### src/rtl/alu_pkg.sv
// ---------------------------------------------------------------------------
// alu_pkg
//
// Shared definitions for the 16-bit datapath ALU and the blocks that drive
// it. The ALU control words are the {zx,nx,zy,ny,f,no} encodings, so the CPU
// instruction decoder can use the same names as the multiply sequencer.
//
// Contents:
//   ALU_W        datapath width of the combinational ALU
//   ALU_ADD      control word for x + y
//   ALU_PASS_X   control word that passes x through unchanged (x & 0xFFFF)
//   mul_state_e  state encoding of the multiply sequencer
//   MUL_LAST_BIT index of the final multiplier bit
// ---------------------------------------------------------------------------
package alu_pkg;

    localparam int ALU_W = 16;

    localparam logic [5:0] ALU_ADD    = 6'b000010;
    localparam logic [5:0] ALU_PASS_X = 6'b001100;

    typedef enum logic [1:0] {
        ST_IDLE = 2'd0,
        ST_ADD  = 2'd1,
        ST_DBL  = 2'd2,
        ST_DONE = 2'd3
    } mul_state_e;

    localparam logic [3:0] MUL_LAST_BIT = 4'd15;

endpackage

### src/rtl/alu_mul_seq.sv
// ---------------------------------------------------------------------------
// alu_mul_seq
//
// Multi-cycle 16x16 shift-and-add multiplier that borrows the CPU's
// combinational ALU. Each multiplier bit takes two clocks. In ADD the
// running product either absorbs the shifted multiplicand or passes through
// unchanged. In DBL the multiplicand is doubled by adding it to itself.
// The low 16 bits of the product come out with zero/negative flags after a
// fixed 33 cycles.
//
// Ports:
//   clock    in   system clock, rising edge
//   reset    in   asynchronous active-high reset, clears all state
//   start    in   request; only looked at in IDLE or DONE
//   a, b     in   multiplicand / multiplier, captured on an accepted start
//   busy     out  high while the ADD/DBL sequence is running
//   done     out  one-cycle pulse, result and flags are valid from here on
//   result   out  product mod 2^16, held until the next operation finishes
//   res_zr   out  result == 0
//   res_ng   out  result[15]
//   alu_x    out  ALU x operand
//   alu_y    out  ALU y operand
//   alu_ctl  out  ALU control {zx,nx,zy,ny,f,no}
//   alu_out  in   ALU result, combinational in the same cycle
//   alu_zr   in   ALU zero flag
//   alu_ng   in   ALU negative flag
// ---------------------------------------------------------------------------
module alu_mul_seq
    import alu_pkg::*;
#(
    parameter int WIDTH = 16
) (
    input  logic             clock,
    input  logic             reset,
    input  logic             start,
    input  logic [WIDTH-1:0] a,
    input  logic [WIDTH-1:0] b,
    output logic             busy,
    output logic             done,
    output logic [WIDTH-1:0] result,
    output logic             res_zr,
    output logic             res_ng,
    output logic [WIDTH-1:0] alu_x,
    output logic [WIDTH-1:0] alu_y,
    output logic [5:0]       alu_ctl,
    input  logic [WIDTH-1:0] alu_out,
    input  logic             alu_zr,
    input  logic             alu_ng
);

    mul_state_e       state;
    mul_state_e       next_state;
    logic             accept;

    logic [WIDTH-1:0] acc;
    logic [WIDTH-1:0] mcand;
    logic [WIDTH-1:0] mplier;
    logic [3:0]       cnt;

    // State register.
    always_ff @(posedge clock or posedge reset) begin
        if (reset) begin
            state <= ST_IDLE;
        end else begin
            state <= next_state;
        end
    end

    // Next-state and ALU drive. DONE behaves like IDLE for a new start, so
    // back-to-back products skip the idle cycle.
    always_comb begin
        next_state = state;
        accept     = 1'b0;
        busy       = 1'b0;
        done       = 1'b0;
        alu_x      = '0;
        alu_y      = '0;
        alu_ctl    = ALU_PASS_X;
        case (state)
            ST_IDLE: begin
                if (start) begin
                    accept     = 1'b1;
                    next_state = ST_ADD;
                end
            end
            ST_ADD: begin
                busy       = 1'b1;
                alu_x      = acc;
                alu_y      = mcand;
                alu_ctl    = mplier[0] ? ALU_ADD : ALU_PASS_X;
                next_state = ST_DBL;
            end
            ST_DBL: begin
                busy       = 1'b1;
                alu_x      = mcand;
                alu_y      = mcand;
                alu_ctl    = ALU_ADD;
                next_state = (cnt == MUL_LAST_BIT) ? ST_DONE : ST_ADD;
            end
            ST_DONE: begin
                done = 1'b1;
                if (start) begin
                    accept     = 1'b1;
                    next_state = ST_ADD;
                end else begin
                    next_state = ST_IDLE;
                end
            end
            default: begin
                next_state = ST_IDLE;
            end
        endcase
    end

    // Datapath registers. The flags are taken from the ALU on the last ADD,
    // because that ALU output is exactly the final product. The product
    // itself moves into result on the last DBL, when acc already holds it.
    always_ff @(posedge clock or posedge reset) begin
        if (reset) begin
            acc    <= '0;
            mcand  <= '0;
            mplier <= '0;
            cnt    <= '0;
            result <= '0;
            res_zr <= 1'b1;
            res_ng <= 1'b0;
        end else if (accept) begin
            acc    <= '0;
            mcand  <= a;
            mplier <= b;
            cnt    <= '0;
        end else begin
            case (state)
                ST_ADD: begin
                    acc <= alu_out;
                    if (cnt == MUL_LAST_BIT) begin
                        res_zr <= alu_zr;
                        res_ng <= alu_ng;
                    end
                end
                ST_DBL: begin
                    mcand  <= alu_out;
                    mplier <= mplier >> 1;
                    if (cnt == MUL_LAST_BIT) begin
                        result <= acc;
                    end else begin
                        cnt <= cnt + 4'd1;
                    end
                end
                default: begin
                end
            endcase
        end
    end

endmodule

### config.mk
export PLATFORM = ihp-sg13g2
export DESIGN_NAME = alu_mul_seq
export DESIGN_NICKNAME = d
export VERILOG_FILES = /design/src/rtl/alu_pkg.sv /design/src/rtl/alu_mul_seq.sv
export SDC_FILE = /design/constraint.sdc
export NUM_CORES = 1
export LEC_CHECK = 0
export ABC_AREA = 1
export BUFFER_PORTS_ARGS = -buffer_cell sg13g2_buf_2
export CAP_MARGIN = 20
export CELL_PAD_IN_SITES_DETAIL_PLACEMENT = 1
export CELL_PAD_IN_SITES_GLOBAL_PLACEMENT = 1
export CORE_ASPECT_RATIO = 0.75
export CORE_MARGIN = 35
export CORE_UTILIZATION = 43
export CTS_BUF_LIST = sg13g2_buf_8 sg13g2_buf_16
export CTS_CLUSTER_DIAMETER = 40
export CTS_CLUSTER_SIZE = 4
export DETAILED_ROUTE_END_ITERATION = 10
export PLACE_DENSITY = 0.94
export SYNTH_ARGS = -nofsm -noshare
export SYNTH_HDL_FRONTEND = slang
export SYNTH_SLANG_ARGS = --single-unit
export TNS_END_PERCENT = 20
### constraint.sdc
create_clock -name clock -period 5.25 [get_ports clock]
set_input_delay 0.7875 -clock clock [delete_from_list [all_inputs] [get_ports clock]]
set_output_delay 0.7875 -clock clock [all_outputs]
set_load 0.02 [all_outputs]
### ihp-sg13g2_excerpts/config.mk
# From ihp-sg13g2/config.mk (excerpt)
# The design's config.mk overrides what is set with ?=.
export DONT_USE_CELLS += \
sg13g2_lgcp_1 \
sg13g2_sighold \
sg13g2_slgcp_1 \
sg13g2_dfrbp_2
export MIN_ROUTING_LAYER    ?= Metal2
export MAX_ROUTING_LAYER    ?= Metal5
### ihp-sg13g2_excerpts/tech.lef
# From ihp-sg13g2/lef/sg13g2_tech.lef (excerpt)
LAYER Metal2
  TYPE ROUTING ;
  DIRECTION VERTICAL ;
  PITCH 0.48 ;
  WIDTH 0.20 ;
END Metal2
LAYER Metal3
  TYPE ROUTING ;
  DIRECTION HORIZONTAL ;
  PITCH 0.42 ;
  WIDTH 0.20 ;
END Metal3
LAYER Metal4
  TYPE ROUTING ;
  DIRECTION VERTICAL ;
  PITCH 0.48 ;
  WIDTH 0.20 ;
END Metal4
LAYER Metal5
  TYPE ROUTING ;
  DIRECTION HORIZONTAL ;
  PITCH 0.42 ;
  WIDTH 0.20 ;
END Metal5
# From ihp-sg13g2/lef/sg13g2_stdcell.lef (excerpt)
SITE CoreSite
  CLASS CORE ;
  SIZE 0.48 BY 3.78 ;
END CoreSite
### ihp-sg13g2_excerpts/setRC.tcl
# From ihp-sg13g2/setRC.tcl (excerpt)
# kohm/um and pF/um, for estimates until the routed wires are extracted.
set_layer_rc -layer Metal2 -resistance 2.53519E-03 -capacitance 1.69121E-04
set_layer_rc -layer Metal3 -resistance 1.54329E-03 -capacitance 1.82832E-04
set_layer_rc -layer Metal4 -resistance 6.31424E-04 -capacitance 1.66454E-04
set_layer_rc -layer Metal5 -resistance 6.84051E-04 -capacitance 8.57431E-05
set_wire_rc -signal -resistance 2.07259E-03 -capacitance 1.73072E-04
set_wire_rc -clock -resistance 2.48603E-03 -capacitance 1.44812E-04
### ihp-sg13g2_excerpts/cells.lib
/* An excerpt, not the whole library; the values are those that the flow read. It holds, for a
   selection of cell families, the type with the most total area after synthesis of the first run.
   Some cells of the worst setup path after synthesis of the first run are included. Delay tables
   are given for some arcs of that path, cut to the rows and columns near its slews and loads. Of an
   arc's conditions, only those that set its delay on the path are kept. Other cells, attributes and
   tables are omitted. */
/* ihp-sg13g2/lib/sg13g2_stdcell_typ_1p20V_25C.lib */
library (sg13g2_stdcell_typ_1p20V_25C) {
  delay_model : table_lookup;
  capacitive_load_unit (1,pf);
  leakage_power_unit : "1pW";
  time_unit : "1ns";
  voltage_unit : "1V";
  nom_temperature : 25;
  nom_voltage : 1.2;
  operating_conditions (sg13g2_stdcell_typ_1p20V_25C) {
    process : 1;
    temperature : 25;
    voltage : 1.2;
  }
  lu_table_template (TIMING_DELAY_7x7ds1) {
    variable_1 : input_net_transition;
    variable_2 : total_output_net_capacitance;
  }
  cell (sg13g2_buf_1) {
    area : 7.2576;
    pin (X) {
      direction : "output";
      function : "A";
      timing () {
        related_pin : "A";
        timing_sense : positive_unate;
        timing_type : combinational;
        cell_rise (TIMING_DELAY_7x7ds1) {
          index_1 ("0.0186, 0.0966, 0.174, 0.3294, 0.6408");
          index_2 ("0.001, 0.0234, 0.039");
          values ( \
            "0.0497009, 0.115315, 0.158891", \
            "0.0829743, 0.149228, 0.192875", \
            "0.103788, 0.170779, 0.214343", \
            "0.132908, 0.202704, 0.246186", \
            "0.172056, 0.249008, 0.292117" \
          );
        }
      }
    }
    pin (A) {
      direction : "input";
      capacitance : 0.00226339;
      rise_capacitance : 0.00229273;
      fall_capacitance : 0.00223405;
    }
  }
  cell (sg13g2_dfrbpq_1) {
    area : 48.9888;
    cell_leakage_power : 510.516;
    pin (Q) {
      direction : "output";
      function : "IQ";
      timing () {
        related_pin : "CLK";
        timing_sense : non_unate;
        timing_type : rising_edge;
        cell_rise (TIMING_DELAY_7x7ds1) {
          index_1 ("0.0186, 0.0966");
          index_2 ("0.001, 0.0234");
          values ( \
            "0.156312, 0.221556", \
            "0.193883, 0.259702" \
          );
        }
      }
    }
    pin (CLK) {
      direction : "input";
      capacitance : 0.00276968;
      rise_capacitance : 0.00296935;
      fall_capacitance : 0.00253673;
    }
    pin (D) {
      direction : "input";
      capacitance : 0.00141962;
      rise_capacitance : 0.00140953;
      fall_capacitance : 0.00142972;
    }
    pin (RESET_B) {
      direction : "input";
      capacitance : 0.00508666;
      rise_capacitance : 0.00509659;
      fall_capacitance : 0.00507838;
    }
    ff (IQ,IQN) {
      clear : "RESET_B'";
      clocked_on : "CLK";
      next_state : "D";
    }
  }
  cell (sg13g2_inv_1) {
    area : 5.4432;
    pin (Y) {
      direction : "output";
      function : "!(A)";
      timing () {
        related_pin : "A";
        timing_sense : negative_unate;
        timing_type : combinational;
        cell_fall (TIMING_DELAY_7x7ds1) {
          index_1 ("0.0186, 0.0966");
          index_2 ("0.001, 0.0234, 0.039");
          values ( \
            "0.0198838, 0.0721482, 0.106608", \
            "0.0396842, 0.11785, 0.155482" \
          );
        }
      }
    }
    pin (A) {
      direction : "input";
      capacitance : 0.00286745;
      rise_capacitance : 0.0029192;
      fall_capacitance : 0.00281571;
    }
  }
  cell (sg13g2_nand2_1) {
    area : 7.2576;
    cell_leakage_power : 81.2456;
    pin (Y) {
      direction : "output";
      function : "!(A*B)";
      timing () {
        related_pin : "B";
        timing_sense : negative_unate;
        timing_type : combinational;
        cell_fall (TIMING_DELAY_7x7ds1) {
          index_1 ("0.0966, 0.174");
          index_2 ("0.001, 0.0234, 0.039");
          values ( \
            "0.0596944, 0.16506, 0.229528", \
            "0.0739712, 0.196359, 0.264002" \
          );
        }
      }
    }
    pin (A) {
      direction : "input";
      capacitance : 0.00288593;
      rise_capacitance : 0.00292764;
      fall_capacitance : 0.00284422;
    }
    pin (B) {
      direction : "input";
      capacitance : 0.00297812;
      rise_capacitance : 0.00309603;
      fall_capacitance : 0.0028602;
    }
  }
  cell (sg13g2_o21ai_1) {
    area : 9.072;
    cell_leakage_power : 126.64;
    pin (Y) {
      direction : "output";
      function : "!((A1+A2)*B1)";
      timing () {
        related_pin : "B1";
        timing_sense : negative_unate;
        timing_type : combinational;
        when : "(!A1 * A2)";
        cell_rise (TIMING_DELAY_7x7ds1) {
          index_1 ("0.0966, 0.174");
          index_2 ("0.0234, 0.039");
          values ( \
            "0.147256, 0.200681", \
            "0.18345, 0.241251" \
          );
        }
      }
    }
    pin (A1) {
      direction : "input";
      capacitance : 0.00337155;
      rise_capacitance : 0.00346418;
      fall_capacitance : 0.00327892;
    }
    pin (A2) {
      direction : "input";
      capacitance : 0.0033406;
      rise_capacitance : 0.00352754;
      fall_capacitance : 0.00315366;
    }
    pin (B1) {
      direction : "input";
      capacitance : 0.00320963;
      rise_capacitance : 0.00329962;
      fall_capacitance : 0.00311964;
    }
  }
}
Yosys cells after proc, flatten, opt, wreduce, memory -nomap -nowiden --
Cells that the tools add are included.
Storage, ports and cells: register bits 72, input port bits 53
Operators by class: add/subtract/negate cells 1, equality and inequality tests 6, mux-type cells 21, bitwise operators 1, reduce and logical (&&, ||, !) cells 8
Operators by type and width (count):
- 16-bit two-way mux | 7
- 16-bit one-hot mux with 2 select lines | 1
- 4-bit two-way mux | 4
- 2-bit one-hot mux with 4 select lines | 1
- 4-bit one-hot mux with 2 select lines | 1
- 3-bit AND reduction | 2
- 1-bit two-way mux | 5
- 4-bit by 1-bit adder with 4-bit output (second input constant) | 1
- 2-bit equality test (second input constant) | 2
- 4-bit equality test (second input constant) | 1
- 2-bit two-way mux | 2
- 2-bit != test (second input constant) | 2
- 2-bit nonzero test | 2
- 2-bit OR reduction | 2
- 2-bit by 1-bit equality test with 1-bit output (second input constant) | 1
- 2-bit logical NOT | 1
- 2-bit AND reduction | 1
- 1-bit inverter | 1

Depth between registers and ports, before layout --
Gate-level depths: netlist of the first run.
depth in word-level cells 5, mapped depth 7, mapped depth without buffers 7

Worst setup path before layout of the first run --
Ideal clock, no wire load.
kind register -> output, start reg state[1], end out alu_ctl[3], required time 4.463 ns, slack 3.479 ns, cell stages (with the launch flop) 7, path buffers 2, data arrival time 0.984 ns, path through dfrbpq_1 > inv_1 > nand2_1 > buf_1 > nand2_1 > o21ai_1 > buf_1
On the way: cells in the longest elaborated chain, start to end 2
RTL lines:
- start, declared | RTL line alu_mul_seq.sv:51 | mul_state_e state;
- start signal, assigned | RTL line alu_mul_seq.sv:65 | state <= next_state;
- 2-bit equality test / 2-bit by 1-bit equality test with 1-bit output (equally long branches) | RTL line alu_mul_seq.sv:79 | case (state)
- 4-bit one-hot mux with 2 select lines * | RTL line alu_mul_seq.sv:79
- end, declared | RTL line alu_mul_seq.sv:45 | output logic [5:0] alu_ctl,
Every way passes the cells marked *; elsewhere a longest branch is shown, timed or not.

Final worst setup path of the first run --
start reg state[1], end out alu_x[8]
On the way: cells in the longest elaborated chain, start to end 2
RTL lines:
- 2-bit equality test / 2-bit by 1-bit equality test with 1-bit output (equally long branches) | RTL line alu_mul_seq.sv:79
- 16-bit one-hot mux with 2 select lines * | RTL line alu_mul_seq.sv:79
- end, declared | RTL line alu_mul_seq.sv:43 | output logic [WIDTH-1:0] alu_x,
Marked as above.

The excerpt's cells in the synthesized netlist of the first run --
Cells by type:
- dfrbpq_1 | count 72, total area 3527.2 um^2
- o21ai_1 | count 68, total area 616.9 um^2
- nand2_1 | count 82, total area 595.1 um^2
- inv_1 | count 29, total area 157.9 um^2
- buf_1 | count 14, total area 101.6 um^2
- types not in the excerpt (16) | count 134, total area 1155.8 um^2
- all cells | count 399, total area 6154.4 um^2

Worst setup path after synthesis of the first run, arc by arc --
Ideal clock, no wire load.
Launch: kind register -> output, launch clock arrival 0.0000 ns
Arcs:
- dfrbpq_1 | arc CLK to Q, edge in and out rise to rise, input slew 0.0000 ns, load capacitance 0.0178 pF, arc delay 0.1960 ns, arrival at the output 0.1960 ns
- inv_1 | arc A to Y, edge in and out rise to fall, input slew 0.0814 ns, load capacitance 0.0028 pF, arc delay 0.0419 ns, arrival at the output 0.2379 ns
- nand2_1 | arc A to Y, edge in and out fall to rise, input slew 0.0275 ns, load capacitance 0.0052 pF, arc delay 0.0376 ns, arrival at the output 0.2755 ns
- buf_1 | arc A to X, edge in and out rise to rise, input slew 0.0409 ns, load capacitance 0.0360 pF, arc delay 0.1603 ns, arrival at the output 0.4358 ns
- nand2_1 | arc B to Y, edge in and out rise to fall, input slew 0.1547 ns, load capacitance 0.0231 pF, arc delay 0.1871 ns, arrival at the output 0.6229 ns
- o21ai_1 | arc B1 to Y, edge in and out fall to rise, input slew 0.1505 ns, load capacitance 0.0252 pF, arc delay 0.1790 ns, arrival at the output 0.8019 ns
- buf_1 | arc A to X, edge in and out rise to rise, input slew 0.2793 ns, load capacitance 0.0200 pF, arc delay 0.1820 ns, arrival at the output 0.9839 ns
At the end point: data arrival time 0.9839 ns, required time 4.4625 ns, slack 3.4786 ns

==> results of run 1 <==
## critical path: stages (launching register included)
cell	delay, ps
dfrbpq_1	220
inv_1	50
nand2_1	190
buf_1	230
o21ai_1	160
buf_2	140
## state kept, by name, summed over array words and instances, names as in the netlist
register	flops
acc	16
cnt	4
mcand	16
mplier	16
res_ng	1
res_zr	1
result	16
state	2
## layer usage
layer / wire, um / vias up
Metal5: 0 / -
Metal4: 430 / 0
Metal3: 7728 / 65
Metal2: 9995 / 1554
Metal1: - / 1627
## per-stage QoR
step	hold slack, ps	worst slack [ps]
final	288.9	3181
after global routing	306.9	3072
after CTS	293.6	3177
after global placement	279.9	3273
after floorplan	267.9	3000
after detailed placement	284.1	3157
## final timing paths
kind                                       startpoint               endpoint  depth (start not counted)
worst min-delay path            result[7]$_DFFE_PP0P_  result[7]$_DFFE_PP0P_                          2
worst min register to register  result[7]$_DFFE_PP0P_  result[7]$_DFFE_PP0P_                          2
worst max-delay path             state[1]$_DFFE_PP0P_               alu_x[8]                          5
min in group asynchronous                       reset     res_ng$_DFFE_PP0P_                          2
max in group asynchronous                       reset     acc[2]$_DFFE_PP0P_                          6
worst max register to register   state[1]$_DFFE_PP0P_     cnt[0]$_DFFE_PP0P_                         10
## area by class of cell
cell class | count | area, um2 | share of cell area
Tie cell | 3 | 21.77 | 0.002715
Clock inverter | 8 | 43.55 | 0.005430
Sequential cell | 72 | 3527 | 0.4398
Multi-Input combinational cell | 271 | 2226 | 0.2776
Inverter | 31 | 176.0 | 0.02195
Timing Repair Buffer | 149 | 1276 | 0.1590
Clock buffer | 17 | 749.3 | 0.09344
## cells in the mapped netlist, drive strengths merged, types with 2 or more instances
library cell	count
nor3	16
o21ai	68
a21oi	18
nand3	3
nor2b	17
xnor2	2
nor2	61
nand2	84
dfrbpq	72
inv	31
buf	24
## kinds of logic (layout without fill, tap and decap cells)
kind of cell	Yosys count	in the layout
DFF	72	72
xor gates and xnor gates	3	3
and+or+nand+nor	182	182
buffers and inverters	55	205
AOI/OAI and AO/OA	86	86
other	1	3
## power by group
group | total (uW) | internal [uW] | switching, uW
registers | 1090 | 1010 | 79.3
logic | 654 | 233 | 421
clock network | 650 | 460 | 190
==> impl_metrics.py, run 1 <==
metrics = {
    "timing": {
        "drv_fanout": 1,
        "fmax_mhz": 483.2,
        "finalMaxSlewViolations": 0,
        "min_period_ps": 2070,
        "rsz0062_at_grt": "false",
        "finalSetupViolCount": 0,
        "hold_viol": 0,
        "relSlewSlack": 0.8867,
        "fin_tns_setup_ps": 0,
        "worstMarginPinSlew_ps": 284.2,
        "finalClockSkew_ps": 6.781,
        "fin_crit_sh": 0.3942,
    },
    "run_status": {
        "violations": "max-fanout violations",
        "status": "finished, violations left",
    },
    "yosys": {
        "seq_area_frac_synth": 0.5731,
        "synth_area_per_cell_um2": 15.42,
        "synth.area.top_cells": "dfrbpq_1, o21ai_1, nand2_1",
        "synthCells": 399,
        "ys_warn_count": 1,
        "synth_xor_area_frac": 0.007075,
        "synth_top_cell_by_area": "dfrbpq_1",
        "synthMuxAreaShare": 0,
        "synth_cell_types": 21,
        "synthFlopType": "dfrbpq_1",
        "netlist_area_mm2": 0.006154,
        "ys_seq_elements": 72,
        "yosys.area_share.simple": 0.2270,
        "synth_top_area_share": 0.5731,
        "synth_compound_area_frac": 0.1277,
        "synth_comb_area_leader": "simple AND/OR/NAND/NOR gates",
    },
    "drt": {
        "vias_per_cell": 5.891,
        "ant_nets": 0,
        "wl_um": 18150,
        "drt_first_iter_violations": 157,
        "post_drt_wl_per_cell_um": 32.95,
        "vias": 3246,
        "drc": 0,
        "drt-pass1-iter-count": 4,
    },
    "final_layout": {
        "area_growth_pct": 30.31,
        "layout.nets": 598,
        "instances_no_fill": 551,
        "final_layout_size_suffix_gt1_frac": 0.2341,
        "fillCellCount": 945,
        "final_cell_mix": "buf_2, nand2_1, dfrbpq_1, o21ai_1, nor2_1",
        "fin_area_mm2": 0.008020,
        "mostFrequentLayoutCell": "buf_2",
        "antenna-diode-count": 0,
        "utilization": 0.5923,
    },
    "floorplanning": {
        "core_region_area_mm2": 0.01354,
        "taps": 0,
        "start_util": 0.4546,
        "dieHeight_um": 173.6,
        "dieWidth_um": 208.1,
        "rows": 26,
        "io_pins": 111,
        "dieArea_mm2": 0.03614,
    },
    "clock_network": {
        "cts_tree": "done",
        "clock_latency_ps": 290,
        "htree_levels": 4,
        "path_clk_slew_ps": 30,
        "cts_sinks": 72,
        "clk_path_buf_depth": 2,
        "cts_root_buf": "buf_8",
        "postCtsSetupRepairBufs": 0,
        "hold_buffers": 0,
        "cts_inserted_buffers": 17,
        "cts_resized": 0,
    },
    "global_routing": {
        "metal2_usage": 0.1682,
        "gr-usage-all-layers": 0.06634,
        "grt_max_degree": 17,
        "grt_pass1_vias": 3448,
        "antenna_found_initial": 0,
        "metal4_usage": 0.0008253,
        "grt_pass1_wl_um": 26640,
        "grt_use_metal3": 0.1023,
        "top_usage_layer": "Metal2",
        "grt-ovfl-total": 0,
    },
    "place": {
        "dp_hpwl_um": 14480,
        "globalplace.congestion": 0.5435,
        "portBuffers": 107,
        "placed_cell_area_mm2": 0.007227,
        "dp.cells": 526,
    },
    "setup_path": {
        "cp-start-kind": "flop",
        "cp.arrival_ps": 1280,
        "crit_type": "reg2out",
        "end_kind": "output pin",
        "worstPathMaxFanout": 8,
        "required_ps": 4460,
        "rrSetupSlack_ps": 3440,
    },
    "run": {
        "cap_violations": 0,
    },
    "power": {
        "power.density_mw_per_mm2": 298.3,
        "finalPower_uw": 2393,
        "p_leak_uw": 0.3401,
        "irDropWorstVdd_mv": 3.449,
    },
    "hold_path": {
        "hold_path.class": "reg2reg",
    },
}
No activity file was read; power rests on OpenSTA's default activity.
==> run 2, diff against run 1 <==
- CORE_UTILIZATION: 43 -> 40
- PLACE_DENSITY: 0.94 -> 0.88
- clock period: 5.25 -> 2.1 ns (I/O delays scaled with it)
==> run 2 against run 1 <==
Against the previous run: the run still ends with max-fanout violations unresolved; routed wire length grew 0.86%; clock skew grew 4.5 ps; die area grew 4.7%; non-clock buffer count grew 1; critical path depth grew 2; via count shrank 3.3%; sequential share of layout area shrank 0.099 points; power grew to 2.5 times the previous value; first-iteration DRC count shrank 26%; flip-flop and latch count is the same; clock power grew to 2.5 times the previous value; critical path type unchanged.
==> impl_metrics.py, run 2 (synthesis results as in run 1) <==
metrics = {
    "floorplanning": {
        "io_pins": 111,
        "core_region_area_mm2": 0.01460,
        "dieArea_mm2": 0.03783,
        "dieHeight_um": 177.4,
        "taps": 0,
        "rows": 27,
        "start_util": 0.4216,
        "dieWidth_um": 213.2,
    },
    "timing": {
        "whs_ps": 172.8,
        "hold_viol": 0,
        "relSlewSlack": 0.8855,
        "fmax_mhz": 557.4,
        "finalMaxSlewViolations": 0,
        "finalSetupViolCount": 0,
        "fin_tns_setup_ps": 0,
        "fin_crit_sh": 0.8543,
        "worstMarginPinSlew_ps": 287.2,
        "drv_fanout": 1,
        "finalClockSkew_ps": 11.24,
        "rsz0062_at_grt": "false",
        "min_period_ps": 1794,
    },
    "final_layout": {
        "fillCellCount": 1013,
        "antenna-diode-count": 0,
        "area_growth_pct": 30.60,
        "final_layout_size_suffix_gt1_frac": 0.2446,
        "utilization": 0.5506,
        "layout.nets": 599,
        "final_cell_mix": "buf_2, nand2_1, dfrbpq_1, o21ai_1, nor2_1",
        "mostFrequentLayoutCell": "buf_2",
    },
    "drt": {
        "wl_metal3_um": 8294,
        "wl_metal2_um": 9784,
        "metal4_length_um": 232,
        "ant_nets": 0,
        "wl_um": 18310,
        "vias": 3139,
        "drc": 0,
        "vias_per_cell": 5.687,
        "drt_first_iter_violations": 116,
        "drt-pass1-iter-count": 4,
        "post_drt_wl_per_cell_um": 33.17,
    },
    "power": {
        "p_leak_uw": 0.4067,
        "irDropWorstVdd_mv": 23.96,
        "finalPower_uw": 5997,
        "power.density_mw_per_mm2": 746.1,
    },
    "setup_path": {
        "required_ps": 1780,
        "worstPathMaxFanout": 8,
        "crit_type": "reg2out",
        "crit_family": "buffers and inverters",
        "cp.arrival_ps": 1480,
        "end_kind": "output pin",
        "crit_chain": "nand2_1, buf_1, inv_2, buf_1, nand2_1, o21ai_1, buf_2",
        "cp-start-kind": "flop",
        "slowest_delay_ps": 230,
        "cp_slowest_cell": "buf_1",
        "cp.buffers_inverters": 4,
    },
    "global_routing": {
        "grt_pass1_wl_um": 26860,
        "grt_max_degree": 17,
        "grt_pass1_vias": 3457,
        "antenna_found_initial": 0,
        "grt-ovfl-total": 0,
        "gr-usage-all-layers": 0.06488,
    },
    "place": {
        "dp_hpwl_um": 14590,
        "globalplace.congestion": 0.5526,
        "portBuffers": 107,
    },
    "clock_network": {
        "htree_levels": 4,
        "path_clk_slew_ps": 30,
        "cts_resized": 0,
        "clk_path_buf_depth": 2,
        "cts_root_buf": "buf_8",
        "cts_inserted_buffers": 17,
        "clock_latency_ps": 300,
        "cts_sinks": 72,
        "hold_buffers": 0,
        "cts_tree": "done",
        "postCtsSetupRepairBufs": 0,
    },
    "run_status": {
        "violations": "max-fanout violations",
        "status": "finished, violations left",
    },
    "hold_path": {
        "hold_path.class": "in2reg",
    },
    "run": {
        "cap_violations": 0,
    },
}
run 2: cell count changes in the layout (fill, tap and decap cells not counted):
cell | before | now
buf_1 | 42 | 37
buf_2 | 107 | 113
run 2: area by class of cell:
type                    count  area [um2]  share of cell area
repair buffers            150        1294              0.1609
clock buffers              17       749.3             0.09323
inverters                  31       176.0             0.02190
tie cells                   3       21.77            0.002709
clock inverters             8       43.55            0.005418
multi-input cells         271        2226              0.2770
flip-flops and latches     72        3527              0.4388
run 2: worst paths after layout:
path	from	to	slack (ps)	depth (start not counted)
hold / removal	alu_zr	res_zr$_DFFE_PP1P_	170	2
max in group asynchronous	reset	acc[1]$_DFFE_PP0P_	1160	5
min in group asynchronous	reset	acc[9]$_DFFE_PP0P_	370	2
setup / recovery	state[1]$_DFFE_PP0P_	alu_x[6]	310	7
hold reg to reg	result[6]$_DFFE_PP0P_	result[6]$_DFFE_PP0P_	290	2
setup reg to reg	state[1]$_DFFE_PP0P_	acc[3]$_DFFE_PP0P_	620	6
run 2: power by group:
| part | switching [uW] | internal [uW] |
|---|---|---|
| clock | 486 | 1150 |
| combinational | 1070 | 585 |
| sequential | 187 | 2520 |
run 2: routing by layer:
| metal | track usage | up-vias | share of wire |
|---|---|---|---|
| Metal4 | 0.0003455 | 0 | 0.013 |
| Metal1 | - | 1627 | - |
| Metal2 | 0.1586 | 1465 | 0.53 |
| Metal5 | 0 | - | 0 |
| Metal3 | 0.1061 | 47 | 0.45 |
run 2: per-stage QoR:
stage	area, um2	cells	worst slack [ps]
after floorplan	6169	401	322.7
after global placement	7245	527	740.7
after detailed placement	7245	527	639.3
after CTS	8038	552	285.7
after global routing	8038	552	176.3
final	8038	552	306.0
